$ cat src/rtl/bcd_7seg_scan_driver.sv
// Four-digit multiplexed 7-segment driver for a packed BCD value.
// The displayed value is frozen once per scan frame, so a frame never shows two different counts.
module bcd_7seg_scan_driver #(
    parameter int REFRESH_DIV = 50000,
    parameter int BLANK_CYC   = 500,
    parameter bit ACTIVE_LOW  = 1'b1,
    parameter bit BLANK_LZ    = 1'b1
) (
    input  logic        clk50,
    input  logic        sys_init_n,
    input  logic [15:0] bcdint,
    input  logic [3:0]  dp_mask,
    output logic [6:0]  seg,
    output logic        dp,
    output logic [3:0]  an,
    output logic        frame_done
);

    localparam int CNT_W = (REFRESH_DIV > 2) ? $clog2(REFRESH_DIV) : 2;
    localparam logic [CNT_W-1:0] CNT_LAST  = CNT_W'(REFRESH_DIV - 1);
    localparam logic [CNT_W-1:0] BLANK_END = CNT_W'(BLANK_CYC);
    localparam logic             POL       = ACTIVE_LOW;
    localparam logic [6:0]       SEG_OFF   = {7{POL}};
    localparam logic [3:0]       AN_OFF    = {4{POL}};

    typedef enum logic [1:0] {
        DIG0 = 2'd0,
        DIG1 = 2'd1,
        DIG2 = 2'd2,
        DIG3 = 2'd3
    } dig_e;

    dig_e              dig_q, dig_d;
    logic [CNT_W-1:0]  div_cnt_q, div_cnt_d;
    logic [15:0]       snap_q, snap_d;
    logic [3:0]        snap_dp_q, snap_dp_d;
    logic              load_pend_q, load_pend_d;
    logic [6:0]        seg_q, seg_d;
    logic              dp_q, dp_d;
    logic [3:0]        an_q, an_d;
    logic              frame_done_q, frame_done_d;

    logic              tc_s;
    logic              frame_end_s;
    logic [3:0]        lz_blank_s;
    logic [3:0]        cur_nib_s;
    logic              cur_dp_s;
    logic              cur_blank_s;
    logic              lit_s;

    // Logical (active-high) glyph for one BCD nibble; anything above 9 shows a dash.
    function automatic logic [6:0] seg7_decode(input logic [3:0] nib);
        logic [6:0] g;
        case (nib)
            4'd0:    g = 7'h3F;
            4'd1:    g = 7'h06;
            4'd2:    g = 7'h5B;
            4'd3:    g = 7'h4F;
            4'd4:    g = 7'h66;
            4'd5:    g = 7'h6D;
            4'd6:    g = 7'h7D;
            4'd7:    g = 7'h07;
            4'd8:    g = 7'h7F;
            4'd9:    g = 7'h6F;
            default: g = 7'h40;
        endcase
        return g;
    endfunction

    // Dwell counter: tc marks the last cycle of a digit dwell.
    always_comb begin
        tc_s        = (div_cnt_q == CNT_LAST);
        frame_end_s = tc_s && (dig_q == DIG3);
        if (tc_s) begin
            div_cnt_d = {CNT_W{1'b0}};
        end else begin
            div_cnt_d = div_cnt_q + CNT_W'(1);
        end
    end

    // Digit rotation next-state; moves only at the end of a dwell.
    always_comb begin
        dig_d = dig_q;
        if (tc_s) begin
            case (dig_q)
                DIG0:    dig_d = DIG1;
                DIG1:    dig_d = DIG2;
                DIG2:    dig_d = DIG3;
                DIG3:    dig_d = DIG0;
                default: dig_d = DIG0;
            endcase
        end else begin
            dig_d = dig_q;
        end
    end

    // Snapshot capture: once right after reset, then only at the frame boundary.
    always_comb begin
        snap_d       = snap_q;
        snap_dp_d    = snap_dp_q;
        load_pend_d  = load_pend_q;
        frame_done_d = frame_end_s;
        if (load_pend_q || frame_end_s) begin
            snap_d      = bcdint;
            snap_dp_d   = dp_mask;
            load_pend_d = 1'b0;
        end else begin
            snap_d      = snap_q;
            snap_dp_d   = snap_dp_q;
            load_pend_d = load_pend_q;
        end
    end

    // Leading-zero mask; an invalid nibble is non-zero so it stops the blanking.
    always_comb begin
        lz_blank_s    = 4'b0000;
        lz_blank_s[0] = 1'b0;
        lz_blank_s[1] = BLANK_LZ && (snap_q[15:4]  == 12'h000);
        lz_blank_s[2] = BLANK_LZ && (snap_q[15:8]  == 8'h00);
        lz_blank_s[3] = BLANK_LZ && (snap_q[15:12] == 4'h0);
    end

    // Select the current digit's nibble, dp request and blank flag.
    always_comb begin
        cur_nib_s   = 4'h0;
        cur_dp_s    = 1'b0;
        cur_blank_s = 1'b1;
        case (dig_q)
            DIG0: begin
                cur_nib_s   = snap_q[3:0];
                cur_dp_s    = snap_dp_q[0];
                cur_blank_s = lz_blank_s[0];
            end
            DIG1: begin
                cur_nib_s   = snap_q[7:4];
                cur_dp_s    = snap_dp_q[1];
                cur_blank_s = lz_blank_s[1];
            end
            DIG2: begin
                cur_nib_s   = snap_q[11:8];
                cur_dp_s    = snap_dp_q[2];
                cur_blank_s = lz_blank_s[2];
            end
            DIG3: begin
                cur_nib_s   = snap_q[15:12];
                cur_dp_s    = snap_dp_q[3];
                cur_blank_s = lz_blank_s[3];
            end
            default: begin
                cur_nib_s   = 4'h0;
                cur_dp_s    = 1'b0;
                cur_blank_s = 1'b1;
            end
        endcase
    end

    // Pin values for next cycle; segments are dark whenever no anode is driven.
    always_comb begin
        seg_d = SEG_OFF;
        dp_d  = POL;
        an_d  = AN_OFF;
        lit_s = (div_cnt_q >= BLANK_END) && !cur_blank_s;
        if (lit_s) begin
            an_d  = AN_OFF ^ (4'b0001 << dig_q);
            seg_d = seg7_decode(cur_nib_s) ^ SEG_OFF;
            dp_d  = cur_dp_s ? ~POL : POL;
        end else begin
            an_d  = AN_OFF;
            seg_d = SEG_OFF;
            dp_d  = POL;
        end
    end

    // Digit-rotation state register.
    always_ff @(posedge clk50 or negedge sys_init_n) begin
        if (!sys_init_n) begin
            dig_q <= DIG0;
        end else begin
            dig_q <= dig_d;
        end
    end

    // Datapath and registered pin drivers.
    always_ff @(posedge clk50 or negedge sys_init_n) begin
        if (!sys_init_n) begin
            div_cnt_q    <= {CNT_W{1'b0}};
            snap_q       <= 16'h0000;
            snap_dp_q    <= 4'b0000;
            load_pend_q  <= 1'b1;
            seg_q        <= SEG_OFF;
            dp_q         <= POL;
            an_q         <= AN_OFF;
            frame_done_q <= 1'b0;
        end else begin
            div_cnt_q    <= div_cnt_d;
            snap_q       <= snap_d;
            snap_dp_q    <= snap_dp_d;
            load_pend_q  <= load_pend_d;
            seg_q        <= seg_d;
            dp_q         <= dp_d;
            an_q         <= an_d;
            frame_done_q <= frame_done_d;
        end
    end

    assign seg        = seg_q;
    assign dp         = dp_q;
    assign an         = an_q;
    assign frame_done = frame_done_q;

endmodule

$ cat config.mk
export PLATFORM = ihp-sg13g2
export DESIGN_NAME = bcd_7seg_scan_driver
export DESIGN_NICKNAME = d
export VERILOG_FILES = /design/src/rtl/bcd_7seg_scan_driver.sv
export SDC_FILE = /design/constraint.sdc
export NUM_CORES = 1
export LEC_CHECK = 0
export ABC_CLOCK_PERIOD_IN_PS = 2640
export BUFFER_PORTS_ARGS = -buffer_cell sg13g2_buf_2
export CAP_MARGIN = 20
export CELL_PAD_IN_SITES_DETAIL_PLACEMENT = 1
export CELL_PAD_IN_SITES_GLOBAL_PLACEMENT = 2
export CORE_MARGIN = 25
export CORE_UTILIZATION = 43
export DETAILED_ROUTE_END_ITERATION = 7
export HOLD_SLACK_MARGIN = 0.1
export PLACE_DENSITY_LB_ADDON = 0.3
export SETUP_SLACK_MARGIN = 0.15
export SLEW_MARGIN = 20
export SYNTH_ARGS = -nofsm -noshare
export SYNTH_HDL_FRONTEND = slang
export SYNTH_SLANG_ARGS = --single-unit
$ cat constraint.sdc
create_clock -name clk50 -period 2.64 [get_ports clk50]
set_input_delay 0.132 -clock clk50 [delete_from_list [all_inputs] [get_ports clk50]]
set_output_delay 0.132 -clock clk50 [all_outputs]
set_load 0.1 [all_outputs]
==> results.yml, run 1 <==
power:
  p_sw_share_pct: 14.4
  p_int_w: 0.00127
  ir_drop_v: 0.00221
  clock_power_share_pct: 19.5
  p_sw_w: 0.000213
  p_leak_nw: 276
  combPwrFrac_pct: 6.6
  power_density_nw_per_um2: 294
  sequentialPowerShare_pct: 73.9
job:
  max_cap_viol_count: 0
detailed_routing:
  wl_metal3_um: 2990
  wl_per_cell_um: 25.9
  top_layer: "Metal4"
  wirelength_um: 7080
  drtIter0Drc: 72
  first_pass_iters: 4
  wl_metal2_um: 4020
  route.metal4.wl_um: 78
  drc_errors: 0
  ant_nets: 0
  vias: 1558
  avgViaCountPerCell: 5.71
cts:
  cts_root_buf: "buf_4"
  cts_setup_buffers: 0
  h-tree-depth: 3
  cts_buffers: 9
  clk_latency_ps: 230
  clock_sinks: 52
  cts_tree: "done"
  clockBufferDepth: 2
  clk_pin_slew_worst_paths_ps: 50
setup_path:
  cp_max_fo: 8
  reg2reg_slack_ps: 950
  crit_type: "reg -> reg"
  required_ps: 2750
  cpMaxStageDelayCell: "nand4_1"
  r2r_cells: 5
  critical_path_buf_inv_count: 1
  r2r_start: "div_cnt_q[2]"
  cpLargestDelayFamily: "simple AND/OR/NAND/NOR gates"
  cp.arrival_ps: 1800
  path_cells: "nand4_1 -> nor4_2 -> a21o_2 -> buf_1 -> mux2_1"
  start_kind: "register"
  endpoint_kind: "register"
  max_stage_delay_ps: 360
  r2r-end: "snap_q[10]"
global_route:
  overflow: 0
  grt_pass1_vias: 1755
  grt_max_degree: 9
  grt_pass1_wl_um: 11400
  grt.total_usage_pct: 4.65
  antenna_found_initial: 0
synth:
  ys_types: 28
  synth_xor_area_share_pct: 5.47
  ys_seq_elements: 52
  muxShareOfSynthArea_pct: 13.0
  synth_nets: 221
  synth_comb_area_leader: "multiplexers"
  synth_cells: 199
  yosysTopAreaCellShare_pct: 60.0
  synth_simple_gate_area_share_pct: 11.8
  yosys.area.top_type: "dfrbpq_1"
  yosysSeqAreaShare_pct: 60.0
  synthTopCellsByArea: "dfrbpq_1 60%, mux2_1 8.5%, mux4_1 4.5%"
  syn_area_per_cell_um2: 21.3
  syn_area_um2: 4250
  synth_compound_area_share_pct: 4.40
  synth_warnings: 1
placement:
  place_area_um2: 4570
  io_buffers: 34
  gp_congestion: 0.501
  hpwl_um: 5290
  placedCellCount: 240
sta:
  rsz0062_at_grt: "no"
  hold_viol_final: 0
  drv_fanout: 0
  period_share_pct: 64.0
  fin_crit_ps: 1690
  slew_viol_final: 0
  hold_slack_ps: 128
  slew_headroom_pct: 75.6
  setup_violations: 0
  fin_skew_ps: 3.85
  tightestPinTransition_ps: 611
  fmax_mhz: 592
  fin_setup_tns_ps: 0
final_layout:
  fin_util_pct: 54.0
  drive_gt1_share_pct: 16.5
  design_area_um2: 5050
  stdcell_count: 273
  nets: 293
  syn2layout_area_growth_pct: 18.9
  antenna_cells: 0
floorplanning:
  die_h_um: 149
  io_pins: 35
  die_x_um: 149
  tap-cell-count: 0
  start_util_pct: 45.4
  core_um2: 9340
  die-area_um2: 22300
  rows: 25
worst_hold_path:
  hp-class: "in -> async"
outcome:
  status: "finished, final reports clean"
[final cells by class]
cell class | instances | area [um^2]
tie | 1 | 7.26
fill | 585 | 4300
clock inverter | 4 | 21.8
sequential | 52 | 2550
inverter | 23 | 125
clock buffer | 9 | 131
multi-input combinational | 115 | 1470
timing repair buffer | 69 | 744
[power by group through the flow]
stage                     sequential [W]  clock, W  combinational, W
after global routing             0.00110  0.000334          0.000108
after detailed placement         0.00111         0         0.0000794
after floorplan                  0.00110         0         0.0000527
final                            0.00110  0.000289         0.0000983
after CTS                        0.00110  0.000304         0.0000974
after global placement           0.00111         0         0.0000777
[metrics by stage]
stage / total power, W / setup WS (ps)
floorplan: 0.00116 / 1360
global placement: 0.00119 / 1030
detailed placement: 0.00119 / 961
CTS: 0.00150 / 943
global route: 0.00154 / 786
finish: 0.00148 / 952
[registers in the layout, summed over array words and instances (netlist names)]
name	count
snap_q	16
div_cnt_q	16
load_pend_q	1
snap_dp_q	4
an	4
frame_done	1
seg	7
dig_q	2
dp	1
[worst max path at each step]
stage                            start            end  slack [ps]  cells after the start
after floorplan           div_cnt_q[2]     snap_q[15]        1360                      6
after global placement    div_cnt_q[0]  div_cnt_q[15]        1030                      5
after detailed placement  div_cnt_q[2]     snap_q[10]         960                      5
after CTS                 div_cnt_q[2]     snap_q[10]         940                      5
after global routing      div_cnt_q[2]  div_cnt_q[15]         790                      5
final                     div_cnt_q[2]     snap_q[10]         950                      5
[timing repair]
action,in CTS,in global routing
gates resized for setup,0,0
hold buffers,20,0
hold endpoints to repair,20,0
setup endpoints to repair,0,0
[routing by layer]
metal / vias up / track usage (%)
Metal1: 863 / -
Metal2: 682 / 12.3
Metal5: - / 0
Metal3: 13 / 6.95
Metal4: 0 / 0
[cell families after synthesis]
| group | after synthesis |
|---|---|
| AO/OA/AOI/OAI | 19 |
| XOR/XNOR | 16 |
| buffers and inverters | 31 |
| flip-flops | 52 |
| multiplexers | 25 |
| other | 1 |
| AND/OR/NAND/NOR | 55 |
[synth_stat cells]
cell,number
dfrbpq_1,52
inv_1,23
mux2_1,20
xnor2_1,13
nand2_1,12
nor2_1,11
o21ai_1,9
a21oi_1,7
nor3_1,7
mux4_1,5
nand3_1,5
nor4_1,5
and2_1,4
buf_1,4
nand4_1,4
xor2_1,3
buf_2,2
buf_8,2
nand3b_1,2
a21o_1,1
a21o_2,1
a221oi_1,1
nand2b_1,1
nor2b_1,1
nor4_2,1
or2_1,1
or4_1,1
tiehi,1
[cells in the final DEF (no fill, tap or decap), drive strengths merged]
cell         instances
buf                 58
dfrbpq              52
inv                 27
mux2                20
dlygate4sd3         20
xnor2               13
nand2               12
nor2                11
o21ai                9
a21oi                7
nor3                 7
nor4                 6
mux4                 5
nand3                5
and2                 4
nand4                4
xor2                 3
nand3b               2
a21o                 2
or4                  1
nand2b               1
or2                  1
nor2b                1
a221oi               1
tiehi                1
Note: power is estimated with default switching activity, not from simulation.
==> inputs of run 2 (changes only) <==
--- a/config.mk
+++ b/config.mk
@@ -5,13 +5,13 @@
 export SDC_FILE = /design/constraint.sdc
 export NUM_CORES = 1
 export LEC_CHECK = 0
-export ABC_CLOCK_PERIOD_IN_PS = 2640
+export ABC_CLOCK_PERIOD_IN_PS = 1700
 export BUFFER_PORTS_ARGS = -buffer_cell sg13g2_buf_2
 export CAP_MARGIN = 20
 export CELL_PAD_IN_SITES_DETAIL_PLACEMENT = 1
 export CELL_PAD_IN_SITES_GLOBAL_PLACEMENT = 2
 export CORE_MARGIN = 25
-export CORE_UTILIZATION = 43
+export CORE_UTILIZATION = 40
 export DETAILED_ROUTE_END_ITERATION = 7
 export HOLD_SLACK_MARGIN = 0.1
 export PLACE_DENSITY_LB_ADDON = 0.3
==> constraint.sdc (replaced) <==
create_clock -name clk50 -period 1.7 [get_ports clk50]
set_input_delay 0.085 -clock clk50 [delete_from_list [all_inputs] [get_ports clk50]]
set_output_delay 0.085 -clock clk50 [all_outputs]
set_load 0.1 [all_outputs]
==> results.yml, run 2 (synthesized netlist as in run 1, its figures left out) <==
outcome:
  status: "finished, final reports clean"
detailed_routing:
  wl_per_cell_um: 24.8
  avgViaCountPerCell: 5.77
  drtIter0Drc: 95
  drc_errors: 0
  first_pass_iters: 4
  ant_nets: 0
  wirelength_um: 6880
  vias: 1603
setup_path:
  cp_max_fo: 8
  endpoint_kind: "register"
  r2r_cells: 5
  r2r-end: "snap_q[4]"
  r2r_start: "div_cnt_q[10]"
  worstSetupEndpoint: "snap_q[4]"
  cp-startpoint: "div_cnt_q[10]"
  reg2reg_slack_ps: 310
  start_kind: "register"
  cp.arrival_ps: 1500
  required_ps: 1810
  crit_type: "reg -> reg"
final_layout:
  final_cell_mix: "52 x dfrbpq_1, 35 x buf_2, 27 x inv_1, 21 x dlygate4sd3_1, 20 x mux2_1"
  nets: 298
  stdcell_count: 278
  drive_gt1_share_pct: 16.5
  syn2layout_area_growth_pct: 20.0
  n_fill_cell: 628
  multiInputGateArea_um2: 1470
  regArea_um2: 2550
  final_common_cell: "dfrbpq_1"
  antenna_cells: 0
sta:
  hold_viol_final: 0
  setup_violations: 0
  hold_slack_ps: 300
  tightestPinTransition_ps: 279
  rsz0062_at_grt: "no"
  slew_headroom_pct: 88.9
  fin_setup_tns_ps: 0
  period_share_pct: 81.5
  fmax_mhz: 722
  slew_viol_final: 0
  fin_skew_ps: 7.91
  fin_crit_ps: 1390
  drv_fanout: 0
power:
  power_density_nw_per_um2: 453
  p_leak_nw: 318
  ir_drop_v: 0.00292
global_route:
  grt_max_degree: 9
  metal3_usage_pct: 6.94
  grt_use_metal2_pct: 10.8
  grt_pass1_wl_um: 11400
  busiest_layer: "Metal2"
  antenna_found_initial: 0
  overflow: 0
  grt_pass1_vias: 1826
  grt.total_usage_pct: 4.32
  metal4_usage_pct: 0
cts:
  cts_root_buf: "buf_4"
  cts_tree: "done"
  clockBufferDepth: 2
  cts_setup_buffers: 0
  h-tree-depth: 3
  clk_pin_slew_worst_paths_ps: 50
  clock_sinks: 52
  clk_latency_ps: 230
  cts_buffers: 9
  cts.repair.resized: 0
floorplanning:
  rows: 26
  start_util_pct: 42.3
  die-area_um2: 23400
  tap-cell-count: 0
  die_h_um: 153
  die_x_um: 153
  core_um2: 10000
  io_pins: 35
placement:
  placedCellCount: 244
  hpwl_um: 5270
  gp_congestion: 0.505
  io_buffers: 34
job:
  max_cap_viol_count: 0
worst_hold_path:
  hp-class: "reg -> reg"
run 2: cell types whose count changed in the layout (fill, tap and decap cells not counted), sizes merged:
| cell | before | now |
|---|---|---|
| dlygate4sd3 | 20 | 21 |
| buf | 58 | 62 |
run 2: critical path, cell delays in order, from the launching register on:
cell	delay [ps]
dfrbpq_1	210
or4_1	250
nor4_2	170
a21o_2	210
buf_1	230
mux2_1	220
run 2: how the worst min path moves through the flow:
| stage | start | cells after the start | endpoint | slack, ps |
|---|---|---|---|---|
| after detailed placement | bcdint[13] | 2 | snap_q[13] | 280 |
| final | div_cnt_q[11] | 1 | div_cnt_q[11] | 300 |
| after global routing | div_cnt_q[11] | 1 | div_cnt_q[11] | 320 |
| after global placement | bcdint[9] | 2 | snap_q[9] | 270 |
| after floorplan | sys_init_n | 0 | an[0] | 180 |
| after CTS | div_cnt_q[11] | 1 | div_cnt_q[11] | 300 |
run 2: final cells by class:
class | count | share of cell area (%)
Sequential cell | 52 | 50.0
Multi-Input combinational cell | 115 | 28.9
Timing Repair Buffer | 74 | 15.5
Clock buffer | 9 | 2.56
Inverter | 23 | 2.46
Clock inverter | 4 | 0.427
Tie cell | 1 | 0.142
run 2: where the power goes:
group	internal (W)	total [W]	switching (W)
Clock	0.000202	0.000454	0.000252
Sequential	0.00168	0.00170	0.0000220
Combinational	0.0000915	0.000154	0.0000621
run 2: metrics by stage:
step / util, % / setup slack [ps] / area (um^2) / power, W
3_5_place_dp: 45.8 / 305 / 4600 / 0.00185
4_1_cts: 50.7 / 290 / 5090 / 0.00233
5_1_grt: 50.7 / 232 / 5090 / 0.00239
6_report: 50.7 / 314 / 5090 / 0.00231
2_1_floorplan: - / 416 / 4250 / 0.00180
3_3_place_gp: 45.8 / 347 / 4600 / 0.00185
run 2: timing repair:
action	in CTS	in global routing
hold endpoints to repair	22	0
hold buffers	21	0
endpoints found under the setup margin	0	0
run 2: per-layer routing:
layer	share of wire, %	wire (um)
Metal2	53	3630
Metal3	46	3170
Metal4	1.1	73
Metal5	0	0
==> inputs of run 3 (changes only) <==
--- a/config.mk
+++ b/config.mk
@@ -5,13 +5,14 @@
 export SDC_FILE = /design/constraint.sdc
 export NUM_CORES = 1
 export LEC_CHECK = 0
-export ABC_CLOCK_PERIOD_IN_PS = 1700
+export ABC_AREA = 1
+export ABC_CLOCK_PERIOD_IN_PS = 1300
 export BUFFER_PORTS_ARGS = -buffer_cell sg13g2_buf_2
 export CAP_MARGIN = 20
 export CELL_PAD_IN_SITES_DETAIL_PLACEMENT = 1
 export CELL_PAD_IN_SITES_GLOBAL_PLACEMENT = 2
 export CORE_MARGIN = 25
-export CORE_UTILIZATION = 40
+export CORE_UTILIZATION = 38
 export DETAILED_ROUTE_END_ITERATION = 7
 export HOLD_SLACK_MARGIN = 0.1
 export PLACE_DENSITY_LB_ADDON = 0.3
==> constraint.sdc (replaced) <==
create_clock -name clk50 -period 1.3 [get_ports clk50]
set_input_delay 0.065 -clock clk50 [delete_from_list [all_inputs] [get_ports clk50]]
set_output_delay 0.065 -clock clk50 [all_outputs]
set_load 0.1 [all_outputs]
==> results.yml, run 3 <==
outcome:
  status: "finished with violations"
  violations: "setup timing"
cts:
  cts_buffers: 9
  cts_root_buf: "buf_4"
  clockBufferDepth: 2
  clk_latency_ps: 240
  clk_pin_slew_worst_paths_ps: 50
  h-tree-depth: 3
  clock_sinks: 52
  cts_tree: "done"
setup_path:
  start_kind: "register"
  required_ps: 1420
  crit_type: "reg -> reg"
  endpoint_kind: "register"
  cp.arrival_ps: 1460
  cp_max_fo: 8
job:
  max_cap_viol_count: 0
detailed_routing:
  first_pass_iters: 4
  wl_per_cell_um: 22.8
  wirelength_um: 8540
  wl_metal3_um: 3670
  drtIter0Drc: 95
  ant_nets: 0
  drc_errors: 0
  vias: 1924
  avgViaCountPerCell: 5.13
  wl_metal2_um: 4760
  top_layer: "Metal4"
  route.metal4.wl_um: 104
floorplanning:
  tap-cell-count: 0
  die_x_um: 155
  die-area_um2: 23900
  start_util_pct: 39.1
  io_pins: 35
  core_um2: 10600
  die_h_um: 155
  rows: 27
sta:
  setup_violations: 13
  fin_crit_ps: 1340
  layout_setup_ws_ps: -41.1
  fmax_mhz: 746
  slew_viol_final: 0
  fin_skew_ps: 8.62
  rsz0062_at_grt: "yes"
  period_share_pct: 103
  tightestPinTransition_ps: 262
  drv_fanout: 0
  hold_viol_final: 0
  slew_headroom_pct: 89.5
synth:
  synth-main-ff-cell: "dfrbpq_1"
  synth_commonest_cells: "52 x dfrbpq_1, 42 x inv_1, 24 x nand2_1, 21 x o21ai_1, 15 x nor2_1"
  ys_types: 25
  synthTopCellsByArea: "dfrbpq_1 61%, inv_1 5.5%, o21ai_1 4.6%"
  yosysTopAreaCellShare_pct: 61.3
  synth_most_common_cell: "dfrbpq_1"
  syn_area_um2: 4160
  synth_warnings: 1
  yosysSeqAreaShare_pct: 61.3
  synth_nets: 257
  yosys.area.top_type: "dfrbpq_1"
  synth_cells: 235
  ys_seq_elements: 52
  syn_area_per_cell_um2: 17.7
final_layout:
  drive_gt1_share_pct: 32.5
  syn2layout_area_growth_pct: 40.8
  final_cell_mix: "56 x buf_1, 47 x buf_2, 44 x dfrbpq_1, 41 x inv_1"
  nets: 393
  antenna_cells: 0
  final_common_cell: "buf_1"
  n_fill_cell: 708
worst_hold_path:
  hp-class: "reg -> reg"
power:
  power_density_nw_per_um2: 529
  ir_drop_v: 0.00584
  report.power.total_w: 0.00310
  p_leak_nw: 302
global_route:
  grt_pass1_wl_um: 13200
  overflow: 0
  grt.total_usage_pct: 4.88
  grt_pass1_vias: 2031
  antenna_found_initial: 0
  grt_max_degree: 9
placement:
  place_ws_ps: -64.1
  hpwl_um: 6090
  gp_congestion: 0.492
  io_buffers: 34
-- run 3: changes by cell type after synthesis, moves of 4 or more --
| cell | previous run | this run |
|---|---|---|
| mux2_1 | 20 | 9 |
| nor2b_1 | 1 | 10 |
| nand2_1 | 12 | 24 |
| o21ai_1 | 9 | 21 |
| mux4_1 | 5 | 0 |
| inv_1 | 23 | 42 |
| nor2_1 | 11 | 15 |
| xnor2_1 | 13 | 4 |
| a22oi_1 | 0 | 6 |
-- run 3: final cells by class --
| type | count | area (um^2) | share of cell area, % |
|---|---|---|---|
| Clock inverter | 4 | 21.8 | 0.372 |
| Inverter | 44 | 263 | 4.49 |
| Sequential cell | 52 | 2560 | 43.7 |
| Clock buffer | 11 | 145 | 2.48 |
| Timing Repair Buffer | 129 | 1370 | 23.4 |
| Multi-Input combinational cell | 134 | 1490 | 25.4 |
| Tie cell | 1 | 7.26 | 0.124 |
-- run 3: critical path, cell delays in order, from the launching register on --
cell and delay, ps:
dfrbpq_2 200, inv_2 30, nor2_2 50, nand3_1 90
nor4_2 110, nand3_1 170, o21ai_1 200, buf_8 150
buf_8 90, mux2_1 150
-- run 3: timing repair --
action | CTS | global route
resized for setup | 20 | 34
hold endpoints to repair | 24 | 0
pin swaps | 4 | 11
setup buffers | 14 | 17
hold buffers | 21 | 0
setup endpoints to repair | 33 | 44
-- run 3: kinds of logic after synthesis --
logic type,synth area share [%]
muxes,3.93
xor gates and xnor gates,2.09
AOI/OAI and AO/OA,9.03
DFF,61.3
buffers and inverters,6.59
and+or+nand+nor,16.9
other,0.175
-- run 3: report_power, final --
part           internal (W)  switching, W
Combinational      0.000137      0.000109
Sequential          0.00220     0.0000212
Clock              0.000282      0.000348
-- run 3: through the flow --
step	utilization (%)	instance area, um^2	instances	setup TNS (ps)	hold slack (ps)
after floorplan	-	4260	235	-23.1	158
after global placement	45.8	4870	308	-2.54	229
after detailed placement	45.8	4870	308	-346	234
after CTS	52.2	5550	358	-522	326
after global routing	55.1	5860	375	-2930	342
final	55.1	5860	375	-276	323
-- run 3: routing by layer --
metal   global-route usage (%)  up-vias
Metal2                    12.6      832
Metal1                       -     1082
Metal5                       0        -
Metal3                    7.51       10
Metal4                       0        0
-- run 3: final timing paths --
path	cells after the start	end	slack (ps)	startpoint
worst max-delay path	9	snap_q[1]	-40	div_cnt_q[9]
worst min-delay path	1	snap_dp_q[3]	320	snap_dp_q[3]
worst max register to register	9	snap_q[1]	-40	div_cnt_q[9]
worst min register to register	1	snap_dp_q[3]	320	snap_dp_q[3]
max in group asynchronous	4	div_cnt_q[13]	420	sys_init_n
min in group asynchronous	2	snap_q[7]	440	sys_init_n
